## src/rtl/boreal_boot_seq_if.sv

```systemverilog
// Boot-memory read port for the secure-boot sequencer: a single req/ack word read,
// where rdata is valid in the same cycle as ack.
interface boreal_boot_seq_if #(
  parameter int DATA_W = 32,
  parameter int ADDR_W = 32
);
  logic              mem_req;
  logic [ADDR_W-1:0] mem_addr;
  logic [DATA_W-1:0] mem_rdata;
  logic              mem_ack;

  modport master (output mem_req, mem_addr, input mem_rdata, mem_ack);
  modport slave  (input mem_req, mem_addr, output mem_rdata, mem_ack);
endinterface

```

## src/rtl/boreal_boot_seq.sv

```systemverilog
// Multi-image secure-boot sequencer: fetches each image, folds it into a rotate-xor digest,
// and checks it against a fuse digest and an anti-rollback version floor.
module boreal_boot_seq #(
  parameter int                NUM_IMAGES      = 2,
  parameter int                WORDS_PER_IMAGE = 4,
  parameter int                DATA_W          = 32,
  parameter int                ADDR_W          = 32,
  parameter logic [ADDR_W-1:0] BASE_ADDR       = '0,
  parameter int                ACK_TIMEOUT     = 16,
  parameter bit                STOP_ON_FAIL    = 1'b0,
  parameter logic [31:0]       HASH_INIT       = 32'h6A09E667,
  localparam int               IMG_W           = (NUM_IMAGES > 1) ? $clog2(NUM_IMAGES) : 1
) (
  input  logic                         clk,
  input  logic                         rst,
  input  logic                         start,
  boreal_boot_seq_if.master            mem,
  input  logic [NUM_IMAGES*DATA_W-1:0] fuse_hash,
  input  logic [DATA_W-1:0]            fuse_min_version,
  output logic                         busy,
  output logic                         done,
  output logic                         pass,
  output logic [NUM_IMAGES-1:0]        img_pass,
  output logic [1:0]                   fail_code,
  output logic [DATA_W-1:0]            digest_out,
  output logic [IMG_W-1:0]             cur_image
);

  localparam int WRD_W = $clog2(WORDS_PER_IMAGE + 1);
  localparam int TO_W  = $clog2(ACK_TIMEOUT + 1);
  localparam logic [ADDR_W-1:0] WORD_INC = ADDR_W'(DATA_W / 8);
  localparam logic [ADDR_W-1:0] IMG_INC  = ADDR_W'(WORDS_PER_IMAGE * (DATA_W / 8));
  localparam logic [DATA_W-1:0] H_SEED   = DATA_W'(HASH_INIT);

  localparam logic [1:0] FC_NONE    = 2'd0;
  localparam logic [1:0] FC_HASH    = 2'd1;
  localparam logic [1:0] FC_ROLL    = 2'd2;
  localparam logic [1:0] FC_TIMEOUT = 2'd3;

  typedef enum logic [2:0] {IDLE, FETCH, CHECK, NEXT, DONE} state_t;

  state_t            state;
  logic [WRD_W-1:0]  word_idx;
  logic [TO_W-1:0]   to_cnt;
  logic [ADDR_W-1:0] img_base;
  logic              img_fail;
  logic [DATA_W-1:0] h;
  logic [DATA_W-1:0] version;
  logic [DATA_W-1:0] slot;
  logic              hash_ok;
  logic              ver_ok;
  logic              last_word;
  logic              last_img;

  function automatic logic [DATA_W-1:0] rotl5(input logic [DATA_W-1:0] x);
    return {x[DATA_W-6:0], x[DATA_W-1:DATA_W-5]};
  endfunction

  always_comb begin
    slot = '0;
    for (int i = 0; i < NUM_IMAGES; i++)
      if (cur_image == IMG_W'(i)) slot = fuse_hash[i*DATA_W +: DATA_W];
  end

  // An all-zero fuse slot means the image digest is not provisioned and is not enforced.
  assign hash_ok   = (slot == '0) || (h == slot);
  assign ver_ok    = (version >= fuse_min_version);
  assign last_word = (word_idx == WRD_W'(WORDS_PER_IMAGE - 1));
  assign last_img  = (cur_image == IMG_W'(NUM_IMAGES - 1));

  always_ff @(posedge clk) begin
    if (rst) begin
      state        <= IDLE;
      mem.mem_req  <= 1'b0;
      mem.mem_addr <= '0;
      busy         <= 1'b0;
      done         <= 1'b0;
      pass         <= 1'b0;
      img_pass     <= '0;
      fail_code    <= FC_NONE;
      digest_out   <= '0;
      cur_image    <= '0;
      word_idx     <= '0;
      to_cnt       <= '0;
      img_base     <= '0;
      img_fail     <= 1'b0;
    end else begin
      case (state)
        IDLE, DONE: begin
          if (start) begin
            state        <= FETCH;
            mem.mem_req  <= 1'b1;
            mem.mem_addr <= BASE_ADDR;
            img_base     <= BASE_ADDR;
            busy         <= 1'b1;
            done         <= 1'b0;
            pass         <= 1'b0;
            img_pass     <= '0;
            fail_code    <= FC_NONE;
            digest_out   <= '0;
            cur_image    <= '0;
            word_idx     <= '0;
            to_cnt       <= '0;
            img_fail     <= 1'b0;
            h            <= H_SEED;
          end
        end

        FETCH: begin
          if (mem.mem_ack) begin
            h            <= rotl5(h) ^ mem.mem_rdata;
            if (word_idx == '0) version <= mem.mem_rdata;
            to_cnt       <= '0;
            word_idx     <= word_idx + WRD_W'(1);
            mem.mem_addr <= mem.mem_addr + WORD_INC;
            if (last_word) begin
              state       <= CHECK;
              mem.mem_req <= 1'b0;
            end
          end else if (to_cnt == TO_W'(ACK_TIMEOUT - 1)) begin
            // Timed-out image is failed without touching digest_out.
            state               <= NEXT;
            mem.mem_req         <= 1'b0;
            to_cnt              <= '0;
            img_fail            <= 1'b1;
            img_pass[cur_image] <= 1'b0;
            if (fail_code == FC_NONE) fail_code <= FC_TIMEOUT;
          end else begin
            to_cnt <= to_cnt + TO_W'(1);
          end
        end

        CHECK: begin
          state               <= NEXT;
          digest_out          <= h;
          img_pass[cur_image] <= hash_ok && ver_ok;
          img_fail            <= !(hash_ok && ver_ok);
          if (fail_code == FC_NONE && !(hash_ok && ver_ok))
            fail_code <= hash_ok ? FC_ROLL : FC_HASH;
        end

        NEXT: begin
          if ((img_fail && STOP_ON_FAIL) || last_img) begin
            state <= DONE;
            busy  <= 1'b0;
            done  <= 1'b1;
            pass  <= &img_pass;
          end else begin
            state        <= FETCH;
            cur_image    <= cur_image + IMG_W'(1);
            word_idx     <= '0;
            to_cnt       <= '0;
            img_fail     <= 1'b0;
            h            <= H_SEED;
            img_base     <= img_base + IMG_INC;
            mem.mem_addr <= img_base + IMG_INC;
            mem.mem_req  <= 1'b1;
          end
        end

        default: state <= IDLE;
      endcase
    end
  end

endmodule

```

## src/flat_wrapper.sv

```systemverilog
// flat-port wrapper written by rule: the top's interface ports become plain ports
module boreal_boot_seq_flat 
#(
  parameter int                NUM_IMAGES      = 2,
  parameter int                WORDS_PER_IMAGE = 4,
  parameter int                DATA_W          = 32,
  parameter int                ADDR_W          = 32,
  parameter logic [ADDR_W-1:0] BASE_ADDR       = '0,
  parameter int                ACK_TIMEOUT     = 16,
  parameter bit                STOP_ON_FAIL    = 1'b0,
  parameter logic [31:0]       HASH_INIT       = 32'h6A09E667,
  localparam int               IMG_W           = (NUM_IMAGES > 1) ? $clog2(NUM_IMAGES) : 1
)
  (clk, rst, start, fuse_hash, fuse_min_version, busy, done, pass, img_pass, fail_code, digest_out, cur_image, mem_mem_req, mem_mem_addr, mem_mem_rdata, mem_mem_ack);
  boreal_boot_seq_if #(.DATA_W(DATA_W), .ADDR_W(ADDR_W)) mem_i ();
  input  logic clk;
  input  logic rst;
  input  logic start;
  input  logic [NUM_IMAGES*DATA_W-1:0] fuse_hash;
  input  logic [DATA_W-1:0] fuse_min_version;
  output logic busy;
  output logic done;
  output logic pass;
  output logic [NUM_IMAGES-1:0] img_pass;
  output logic [1:0] fail_code;
  output logic [DATA_W-1:0] digest_out;
  output logic [IMG_W-1:0] cur_image;
  output wire logic [$bits(mem_i.mem_req)-1:0] mem_mem_req;
  output wire logic [$bits(mem_i.mem_addr)-1:0] mem_mem_addr;
  input wire logic [$bits(mem_i.mem_rdata)-1:0] mem_mem_rdata;
  input wire logic [$bits(mem_i.mem_ack)-1:0] mem_mem_ack;
  assign mem_mem_req = mem_i.mem_req;
  assign mem_mem_addr = mem_i.mem_addr;
  assign mem_i.mem_rdata = mem_mem_rdata;
  assign mem_i.mem_ack = mem_mem_ack;
  boreal_boot_seq #(.NUM_IMAGES(NUM_IMAGES), .WORDS_PER_IMAGE(WORDS_PER_IMAGE), .DATA_W(DATA_W), .ADDR_W(ADDR_W), .BASE_ADDR(BASE_ADDR), .ACK_TIMEOUT(ACK_TIMEOUT), .STOP_ON_FAIL(STOP_ON_FAIL), .HASH_INIT(HASH_INIT)) u_core (.clk(clk), .rst(rst), .start(start), .mem(mem_i), .fuse_hash(fuse_hash), .fuse_min_version(fuse_min_version), .busy(busy), .done(done), .pass(pass), .img_pass(img_pass), .fail_code(fail_code), .digest_out(digest_out), .cur_image(cur_image));
endmodule
```

## config.mk

```make
export PLATFORM = asap7
export DESIGN_NAME = boreal_boot_seq_flat
export DESIGN_NICKNAME = d
export VERILOG_FILES = /design/src/rtl/boreal_boot_seq_if.sv /design/src/rtl/boreal_boot_seq.sv /design/src/flat_wrapper.sv
export SDC_FILE = /design/constraint.sdc
export NUM_CORES = 1
export LEC_CHECK = 0
export BUFFER_PORTS_ARGS = -buffer_cell BUFx3_ASAP7_75t_R
export CORE_MARGIN = 2
export CORE_UTILIZATION = 57
export CORNER = BC
export CTS_CLUSTER_SIZE = 12
export DETAILED_ROUTE_END_ITERATION = 6
export GPL_TIMING_DRIVEN = 0
export PLACE_DENSITY = 0.82
export SYNTH_ARGS = -nofsm -noshare
export SYNTH_HDL_FRONTEND = slang
export SYNTH_SLANG_ARGS = --single-unit
export TNS_END_PERCENT = 100
```

## constraint.sdc

```tcl
# times in ps, capacitances in fF
create_clock -name clk -period 383 [get_ports clk]
set_input_delay 0 -clock clk [delete_from_list [all_inputs] [get_ports clk]]
set_output_delay 0 -clock clk [all_outputs]
set_load 0.5 [all_outputs]
```

==> results of run 1 <==
==> routing by layer <==
| layer | up-vias | track usage (%) | routed length (um) | share of wire (%) |
|---|---|---|---|---|
| M1 | 4749 | - | - | - |
| M2 | 6689 | 26.3 | 1420 | 33 |
| M3 | 973 | 27.1 | 2180 | 50 |
| M4 | 162 | 3.58 | 537 | 12 |
| M5 | 0 | 4.49 | 229 | 5.2 |
| M6 | 0 | 0 | 0 | 0 |
| M7 | - | 0 | 0 | 0 |
==> state kept, by name (all words and copies together), names as in the netlist, 2 cells and up <==
signal               flops
u_core.state             3
u_core.mem.mem_addr     31
u_core.version          32
u_core.fail_code         2
u_core.digest_out       32
u_core.h                32
u_core.img_base         28
u_core.img_pass          2
u_core.to_cnt            5
u_core.word_idx          3
==> power by group <==
part           switching, mW  internal, mW  total (mW)
clock network          0.297         0.378       0.675
logic                  0.276         0.417       0.693
registers              0.124         0.836       0.960
==> cell usage after synthesis <==
| master | instances |
|---|---|
| AO221x1 | 8 |
| AOI211x1 | 2 |
| AOI21x1 | 34 |
| BUFx2 | 67 |
| AO21x1 | 114 |
| OR2x2 | 24 |
| OR3x1 | 62 |
| DFFHQNx1 | 175 |
| OA211x2 | 12 |
| OA21x2 | 44 |
| AOI22x1 | 1 |
| XOR2x2 | 73 |
| MAJx2 | 6 |
| AO22x1 | 11 |
| XNOR2x1 | 1 |
| NAND3x1 | 4 |
| NAND2x1 | 24 |
| AO32x1 | 11 |
| OAI21x1 | 36 |
| INVx1 | 102 |
| OR5x1 | 19 |
| AOI221x1 | 2 |
| OA33x2 | 1 |
| OA22x2 | 6 |
| OAI22x1 | 36 |
| AND3x1 | 36 |
| AO222x2 | 1 |
| AO33x2 | 3 |
| NOR2x1 | 70 |
| OR4x1 | 21 |
| NOR3x1 | 2 |
| AND4x1 | 21 |
| AND2x2 | 86 |
| OA222x2 | 1 |
| BUFx3 | 5 |
| AO31x2 | 1 |
| XNOR2x2 | 22 |
==> logic make-up (layout without fill, tap and decap cells) <==
kind of cell,Yosys count,in the layout,share of synthesized area [%]
adder cells (fa/ha/maj),6,6,0.536
AO/OA/AOI/OAI,324,324,24.6
AND/OR/NAND/NOR,369,369,23.0
buffers and inverters,174,576,6.65
flip-flops,175,175,34.7
XOR/XNOR,96,96,10.5
==> through the flow <==
step	instance area (um^2)	cells	hold slack, ps	utilization, %
floorplan	147	1144	3.58	-
global route	187	1662	0.420	74.7
global placement	168	1462	16.5	67.1
finish	187	1662	1.71	74.7
detailed placement	168	1462	16.9	67.1
CTS	187	1660	0.00257	74.6
==> area by class of cell <==
| class | instances | area, um^2 | share of cell area (%) |
|---|---|---|---|
| buffer | 72 | 5.32 | 2.85 |
| clock buffer | 23 | 4.86 | 2.60 |
| clock inverter | 9 | 1.82 | 0.975 |
| inverter | 102 | 4.46 | 2.39 |
| multi-input combinational | 795 | 86.2 | 46.1 |
| sequential | 175 | 51.0 | 27.3 |
| tap | 116 | 3.38 | 1.81 |
| timing repair buffer | 370 | 29.9 | 16.0 |
==> what timing repair did <==
action | CTS | global route
endpoints found under the hold margin | 99 | 5
hold buffers | 166 | 2
resized for setup | 0 | 0
==> path summary, 6_finish.rpt <==
check             slack, ps                                    to  cells after the start                            start
setup / recovery         55  u_core.mem.mem_addr[22]$_SDFFE_PP0P_                     10  u_core.img_base[5]$_SDFFE_PP0P_
hold / removal            2          u_core.version[16]$_DFFE_PP_                      6                mem_mem_rdata[16]
setup reg to reg         55  u_core.mem.mem_addr[22]$_SDFFE_PP0P_                     10  u_core.img_base[5]$_SDFFE_PP0P_
hold reg to reg          39         u_core.to_cnt[4]$_SDFFE_PP0P_                      1    u_core.to_cnt[4]$_SDFFE_PP0P_
==> critical path, delay by kind of cell (launching register included) <==
family | cells | cell delay [ps]
compound gates | 2 | 41
xor+xnor | 1 | 29
buf+inv | 2 | 39
flops | 1 | 49
simple gates | 5 | 151
==> run_results.csv, run 1 <==
group,metric,value,unit
synthesis,yosysTopAreaCell,"DFFHQNx1",
floorplanning,initial_utilization,58.7,%
setup_path,crit_path_end_kind,"flip-flop",
sta,hold_viol,0,
drt,avgViaCountPerCell,7.56,
layout,final_cell_mix,"235 x BUFx2, 207 x BUFx3, 175 x DFFHQNx1, 114 x AO21x1, 102 x INVx1",
setup_path,critPathSlowestCell,"DFFHQNx1",
grt,grt_use_total,12.7,%
sta,setup_viol,0,
setup_path,crit_path_cell_trace,"OR5x1, OR5x1, BUFx3, OR4x1, BUFx3, OR3x1, XOR2x2, NAND2x1, OA211x2, AOI211x1",
synthesis,ys_ff_latch,175,
sta,fin_crit,328,ps
layout,nNetsFinal,1665,
synthesis,ys_types,37,
place,gp_congestion,0.609,
floorplanning,ioPinCount,205,
floorplanning,dieArea,402,um^2
clock_tree,clkLatencyLatePin,69,ps
flow_run,max_cap_violations,0,
clock_tree,clock_path_buffers,2,
setup_path,slowest_delay,49,ps
synthesis,synthCells,1144,
place,io_buffers,202,
floorplanning,num_rows,58,
drt,avgRoutedWirePerCell,2.63,um
setup_path,arrival,380,ps
floorplanning,die_x,20.1,um
setup_path,crit_type,"flip-flop to flip-flop",
synthesis,synthesis.area,147,um^2
sta,tightest_slew,57.7,ps
sta,rsz0062_at_grt,"no",
synthesis,ys_top_cells_by_area,"DFFHQNx1 35%, XOR2x2 8.0%, AO21x1 6.8%",
synthesis,synth_top_area_share,34.7,%
grt,overflow,0,
clock_tree,cts-root-buf,"BUFx4",
clock_tree,clock_sinks,175,
sta,report.final.slew_viol_count,0,
sta,period_share,85.6,%
clock_tree,cts_setup_buffers,0,
sta,setup_tns,0,ps
grt,grt_pass1_vias,11641,
layout,syn2layout_area_growth,27.2,%
layout,final_layout_size_suffix_gt1_share,48.8,%
sta,slew-limit-headroom,82.0,%
power_and_ir_drop,ir_worst_vdd,5.72,mV
floorplanning,core-area,250,um^2
drt,num_vias,12573,
grt,grt_max_degree,17,
grt,grt_first_pass_wirelength,6500,um
layout,layout_commonest_cell,"BUFx2",
drt,drt_pre_antenna_iters,4,
worst_hold_path,min_path_type,"primary input to flip-flop",
sta,fin_skew,9.41,ps
place,dp_hpwl,3170,um
drt,drtIter0Drc,236,
power_and_ir_drop,p_total,2.33,mW
layout,nFillCells,1188,
outcome,status,"complete, no violations",
sta,fmax,3050,MHz
synthesis,synth_nets,1276,
drt,ant_nets,0,
synthesis,yosysWarnings,1,
sta,setup_slack,55.3,ps
power_and_ir_drop,p_leak,125,nW
synthesis,synth_area_per_cell,0.129,um^2
setup_path,worst-path-max-fanout,8,
drt,drc,0,
synthesis,seq_area_frac_synth,34.7,%
drt,drt_wl_total,4370,um
setup_path,required,436,ps
clock_tree,clk_pin_slew,15,ps
clock_tree,htree_num_levels,4,
clock_tree,cts_tree,"done",
clock_tree,cts_made_buffers,17,
power_and_ir_drop,powerDensity,12500,mW/mm^2
layout,antennaDiodeCount,0,
floorplanning,die_y,20.1,um
place,dp_slack,67.1,ps
setup_path,startpoint_type,"flip-flop",
(Power assumes the default switching activity.)
==> inputs of run 2 (changes only) <==
--- a/config.mk
+++ b/config.mk
@@ -7,12 +7,11 @@
 export LEC_CHECK = 0
 export BUFFER_PORTS_ARGS = -buffer_cell BUFx3_ASAP7_75t_R
 export CORE_MARGIN = 2
-export CORE_UTILIZATION = 57
+export CORE_UTILIZATION = 34
 export CORNER = BC
 export CTS_CLUSTER_SIZE = 12
 export DETAILED_ROUTE_END_ITERATION = 6
 export GPL_TIMING_DRIVEN = 0
-export PLACE_DENSITY = 0.82
 export SYNTH_ARGS = -nofsm -noshare
 export SYNTH_HDL_FRONTEND = slang
 export SYNTH_SLANG_ARGS = --single-unit
==> run_results.csv, run 2 (synthesized netlist as in run 1, its figures left out) <==
group,metric,value,unit
layout,syn2layout_area_growth,27.8,%
drt,drt_pre_antenna_iters,4,
floorplanning,core-area,426,um^2
floorplanning,initial_utilization,34.5,%
grt,grt_pass1_vias,11572,
place,dp_hpwl,3560,um
clock_tree,postCtsHoldBufs,171,
worst_hold_path,min_path_type,"primary input to flip-flop",
sta,rsz0062_at_grt,"no",
power_and_ir_drop,p_total,2.36,mW
grt,grt_first_pass_wirelength,6860,um
sta,fmax,3070,MHz
layout,layout_commonest_cell,"BUFx2",
power_and_ir_drop,p_leak,125,nW
floorplanning,ioPinCount,205,
sta,hold_viol,0,
drt,avgViaCountPerCell,7.36,
sta,slew-limit-headroom,81.7,%
sta,setup_viol,0,
sta,fin_crit,325,ps
setup_path,crit_path_end_kind,"flip-flop",
setup_path,worst-path-max-fanout,8,
clock_tree,clock_path_buffers,2,
clock_tree,clkLatencyLatePin,67,ps
grt,grt_use_total,9.02,%
drt,drc,0,
place,gp_congestion,0.576,
layout,antennaDiodeCount,0,
sta,setup_tns,0,ps
clock_tree,cts_setup_buffers,0,
setup_path,crit_type,"flip-flop to flip-flop",
sta,period_share,85.0,%
drt,avgRoutedWirePerCell,2.77,um
grt,overflow,0,
floorplanning,die_x,24.8,um
layout,nNetsFinal,1668,
floorplanning,dieArea,615,um^2
drt,drtIter0Drc,235,
clock_tree,cts-root-buf,"BUFx4",
sta,report.final.slew_viol_count,0,
power_and_ir_drop,ir_worst_vdd,4.48,mV
drt,num_vias,12516,
clock_tree,ctsResizeCount,0,
sta,fin_skew,6.86,ps
flow_run,max_cap_violations,0,
clock_tree,htree_num_levels,4,
layout,final_layout_size_suffix_gt1_share,48.9,%
floorplanning,die_y,24.8,um
floorplanning,num_rows,76,
setup_path,startpoint_type,"flip-flop",
layout,nFillCells,2089,
clock_tree,clk_pin_slew,14,ps
setup_path,required,434,ps
layout,reg_top3,"u_core.digest_out x32, u_core.h x32, u_core.version x32",
clock_tree,cts_made_buffers,17,
clock_tree,cts_tree,"done",
place,io_buffers,202,
layout,final_cell_mix,"240 x BUFx2, 207 x BUFx3, 175 x DFFHQNx1, 114 x AO21x1, 102 x INVx1",
setup_path,arrival,377,ps
drt,drt_wl_total,4720,um
power_and_ir_drop,powerDensity,12600,mW/mm^2
clock_tree,clock_sinks,175,
outcome,status,"complete, no violations",
sta,tightest_slew,58.6,ps
grt,grt_max_degree,17,
place,placedCellCount,1498,
layout,final_util,44.1,%
layout,stdcell_count,1701,
drt,ant_nets,0,
## run 2: cell types whose count changed in the layout (fill, tap and decap cells not counted)
cell          delta
INVx5            -2
CKINVDCx6p67     -2
CKINVDCx5p33     -2
INVx6            +3
BUFx24           +2
BUFx12           -1
BUFx2            +5
## run 2: worst max-delay path, cell delays in order (launching register included)
cell      delay (ps)
DFFHQNx1          49
OR5x1             48
OR5x1             36
BUFx3             19
OR4x1             27
BUFx3             19
OR3x1             31
XOR2x2            29
NAND2x1            9
OA211x2           30
AOI211x1          10
## run 2: cell type report
type | count | area (um^2) | area share (%)
tap | 152 | 4.43 | 2.36
buffer | 72 | 5.32 | 2.83
clock inverter | 6 | 0.627 | 0.334
multi-input combinational | 795 | 86.2 | 45.9
timing repair buffer | 373 | 30.1 | 16.0
sequential | 175 | 51.0 | 27.2
inverter | 102 | 4.46 | 2.38
clock buffer | 26 | 5.64 | 3.00
## run 2: metal layers
layer | global-route usage (%) | vias to the layer above | routed length (um) | share of wire (%)
M2 | 20.4 | 6794 | 1790 | 38
M7 | 0 | - | 0 | 0
M5 | 2.58 | 0 | 183 | 3.9
M1 | - | 4755 | - | -
M6 | 0 | 0 | 0 | 0
M4 | 2.82 | 144 | 523 | 11
M3 | 18.0 | 823 | 2220 | 47
## run 2: path summary, 6_finish.rpt
kind                                           to                       startpoint  cells past startpoint  slack (ps)
max          u_core.mem.mem_addr[22]$_SDFFE_PP0P_  u_core.img_base[5]$_SDFFE_PP0P_                     10          58
min              u_core.fail_code[0]$_SDFFE_PP0P_             fuse_min_version[17]                      6           1
max reg2reg  u_core.mem.mem_addr[22]$_SDFFE_PP0P_  u_core.img_base[5]$_SDFFE_PP0P_                     10          58
min reg2reg         u_core.to_cnt[4]$_SDFFE_PP0P_    u_core.to_cnt[4]$_SDFFE_PP0P_                      1          38
## run 2: power breakdown
part | switching, mW | internal [mW] | total, mW
combinational | 0.271 | 0.418 | 0.689
clock | 0.287 | 0.428 | 0.715
sequential | 0.122 | 0.836 | 0.959
total | 0.680 | 1.68 | 2.36
## run 2: metrics by stage
stage | cell area, um^2 | hold WS (ps) | worst slack [ps]
after floorplan | 147 | 3.58 | 79.6
after global placement | 169 | 16.7 | 63.9
after detailed placement | 169 | 16.9 | 64.1
after CTS | 188 | 0.896 | 60.2
after global routing | 188 | 1.32 | 47.4
final | 188 | 1.50 | 57.5
==> inputs of run 3 (changes only) <==
--- a/config.mk
+++ b/config.mk
@@ -5,6 +5,7 @@
 export SDC_FILE = /design/constraint.sdc
 export NUM_CORES = 1
 export LEC_CHECK = 0
+export ABC_AREA = 1
 export BUFFER_PORTS_ARGS = -buffer_cell BUFx3_ASAP7_75t_R
 export CORE_MARGIN = 2
 export CORE_UTILIZATION = 34
==> constraint.sdc (replaced) <==
# times in ps, capacitances in fF
create_clock -name clk -period 265 [get_ports clk]
set_input_delay 0 -clock clk [delete_from_list [all_inputs] [get_ports clk]]
set_output_delay 0 -clock clk [all_outputs]
set_load 0.5 [all_outputs]
==> run_results.csv, run 3 <==
group,metric,value,unit
sta,report.final.slew_viol_count,0,
setup_path,arrival,307,ps
synthesis,synth_top_area_share,29.2,%
power_and_ir_drop,p_leak,144,nW
clock_tree,clock_sinks,175,
clock_tree,clkLatencyLatePin,63,ps
synthesis,seq_area_frac_synth,29.2,%
floorplanning,die_y,26.7,um
setup_path,worst-path-max-fanout,7,
setup_path,crit_type,"flip-flop to flip-flop",
layout,reg_top3,"u_core.digest_out x32, u_core.h x32, u_core.version x32",
layout,nNetsFinal,2028,
clock_tree,cts-root-buf,"BUFx8",
outcome,status,"complete, no violations",
sta,fin_skew,6.53,ps
synthesis,ys_types,39,
synthesis,synthArstFlopShare,0,%
sta,holdWs,3.47,ps
sta,hold_viol,0,
sta,fmax,3880,MHz
synthesis,yosysTopAreaCell,"DFFHQNx1",
sta,setup_viol,0,
floorplanning,num_rows,83,
place,dp_slack,-9.12,ps
floorplanning,core-area,506,um^2
synthesis,synthesis.area,174,um^2
drt,avgRoutedWirePerCell,2.58,um
floorplanning,dieArea,710,um^2
place,gp_congestion,0.578,
clock_tree,clk_pin_slew,13,ps
clock_tree,htree_num_levels,4,
grt,grt_use_total,8.91,%
sta,slew-limit-headroom,82.1,%
power_and_ir_drop,powerDensity,19500,mW/mm^2
grt,grt_max_degree,17,
place,dp_hpwl,4280,um
drt,num_vias,14388,
drt,ant_nets,0,
sta,tightest_slew,57.2,ps
setup_path,startpoint_type,"flip-flop",
clock_tree,cts_tree,"done",
drt,avgViaCountPerCell,6.93,
synthesis,yosysWarnings,1,
synthesis,synth_ff_type,"DFFHQNx1",
power_and_ir_drop,ir_worst_vdd,6.72,mV
synthesis,ys_top_cells_by_area,"DFFHQNx1 29%, NOR2x1 11%, NAND2x1 9.2%",
drt,drt_pre_antenna_iters,5,
worst_hold_path,min_path_type,"primary input to flip-flop",
layout,layout_commonest_cell,"INVx1",
floorplanning,die_x,26.7,um
grt,grt_pass1_vias,13435,
drt,drt_wl_total,5350,um
synthesis,ys_ff_latch,175,
clock_tree,cts_made_buffers,17,
setup_path,crit_path_cell_trace,"OR4x2, NOR2x2, NAND3x2, NOR2x1, NAND2x2, NOR2x2, NAND2x1, XOR2x2, NAND2x1, AOI21x1",
layout,final_layout_size_suffix_gt1_share,37.3,%
flow_run,max_cap_violations,0,
clock_tree,clock_path_buffers,2,
floorplanning,ioPinCount,205,
synthesis,synthCells,1527,
synthesis,synth_area_per_cell,0.114,um^2
setup_path,required,314,ps
layout,final_cell_mix,"226 x INVx1, 222 x BUFx3, 206 x NOR2x1, 184 x BUFx2, 183 x NAND2x1",
setup_path,crit_path_end_kind,"flip-flop",
setup_path,slowest_delay,53,ps
synthesis,post-synth-top-count-cell,"INVx1",
synthesis,synth_nets,1659,
synthesis,synth_top_cells_by_count,"227 x INVx1, 210 x NOR2x1, 184 x NAND2x1",
place,io_buffers,204,
grt,grt_first_pass_wirelength,7750,um
setup_path,critPathSlowestCell,"DFFHQNx2",
layout,syn2layout_area_growth,24.4,%
sta,setup_slack,7.20,ps
layout,antennaDiodeCount,0,
grt,overflow,0,
drt,drc,0,
sta,period_share,97.3,%
drt,drtIter0Drc,164,
sta,fin_crit,258,ps
floorplanning,initial_utilization,34.5,%
==> run 3: cell types whose count changed in the layout (fill, tap and decap cells not counted), moves of 17 or more <==
cell / previous run / this run
INVx1: 102 / 226
AND3x1: 36 / 53
XOR2x2: 73 / 27
NAND2x1: 24 / 183
OAI21x1: 36 / 86
BUFx2: 240 / 184
OA21x2: 44 / 62
NOR2x1: 70 / 206
NOR2x2: 0 / 18
AO22x1: 11 / 39
OR3x1: 62 / 0
AOI21x1: 34 / 72
OAI22x1: 36 / 3
==> run 3: cells by family (layout without fill, tap and decap cells) <==
| family | Yosys count | count (layout) | share of synthesized area, % |
|---|---|---|---|
| simple gates | 605 | 605 | 31.9 |
| compound gates | 402 | 402 | 25.2 |
| buf+inv | 296 | 678 | 9.18 |
| flops | 175 | 175 | 29.2 |
| xor+xnor | 42 | 42 | 3.86 |
| fa+ha+maj | 7 | 7 | 0.526 |
==> run 3: metal layers <==
metal / vias up / GRT usage (%) / wire length (um)
M7: - / 0 / 0
M6: 0 / 0 / 0
M5: 0 / 2.65 / 238
M4: 146 / 2.81 / 488
M3: 742 / 18.5 / 2590
M2: 7843 / 19.2 / 2030
M1: 5657 / - / -
==> run 3: report_power, final <==
part	switching [mW]	internal [mW]
combinational	0.738	0.722
clock	0.493	0.730
sequential	0.229	1.32
==> run 3: worst paths after layout <==
| kind | depth (start not counted) | endpoint | slack (ps) | startpoint |
|---|---|---|---|---|
| worst max register to register | 10 | u_core.img_base[29]$_SDFFE_PP0P_ | 7 | u_core.img_base[4]$_SDFFE_PP0P_ |
| worst min register to register | 2 | u_core.mem.mem_addr[0]$_SDFFE_PP0P_ | 46 | u_core.mem.mem_addr[0]$_SDFFE_PP0P_ |
| worst max-delay path | 10 | u_core.img_base[29]$_SDFFE_PP0P_ | 7 | u_core.img_base[4]$_SDFFE_PP0P_ |
| worst min-delay path | 6 | u_core.word_idx[1]$_SDFFE_PP0P_ | 3 | mem_mem_ack |
==> run 3: critical path, delay by kind of cell (launching register included) <==
kind | cells | cell delay, ps
AO/OA/AOI/OAI | 1 | 10
AND/OR/NAND/NOR | 8 | 147
XOR/XNOR | 1 | 27
flip-flops | 1 | 53
==> run 3: layout make-up <==
type | count | area (um^2)
clock inverters | 10 | 1.69
multi-input cells | 1056 | 108
inverters | 230 | 10.1
flip-flops and latches | 175 | 51.1
repair buffers | 350 | 28.5
clock buffers | 22 | 6.49
well taps | 166 | 4.84
plain buffers | 66 | 6.43
fillers | 2573 | 289
==> run 3: timing repair <==
item,in CTS,in global routing
hold endpoints to repair,83,0
endpoints found under the setup margin,12,39
resized for setup,4,20
pin swaps,0,6
hold buffers,144,0
setup buffers,1,1
==> run 3: per-stage QoR <==
| stage | setup TNS (ps) | cells | power, mW | utilization, % | cell area (um^2) |
|---|---|---|---|---|---|
| 6_report | 0 | 2075 | 4.24 | 42.9 | 217 |
| 5_1_grt | -0.0268 | 2075 | 4.36 | 42.9 | 217 |
| 4_1_cts | 0 | 2074 | 4.25 | 42.7 | 216 |
| 3_5_place_dp | -68.8 | 1897 | 2.99 | 39.0 | 197 |
| 3_3_place_gp | -71.8 | 1897 | 2.98 | 39.0 | 197 |
| 2_1_floorplan | 0 | 1527 | 2.70 | - | 174 |
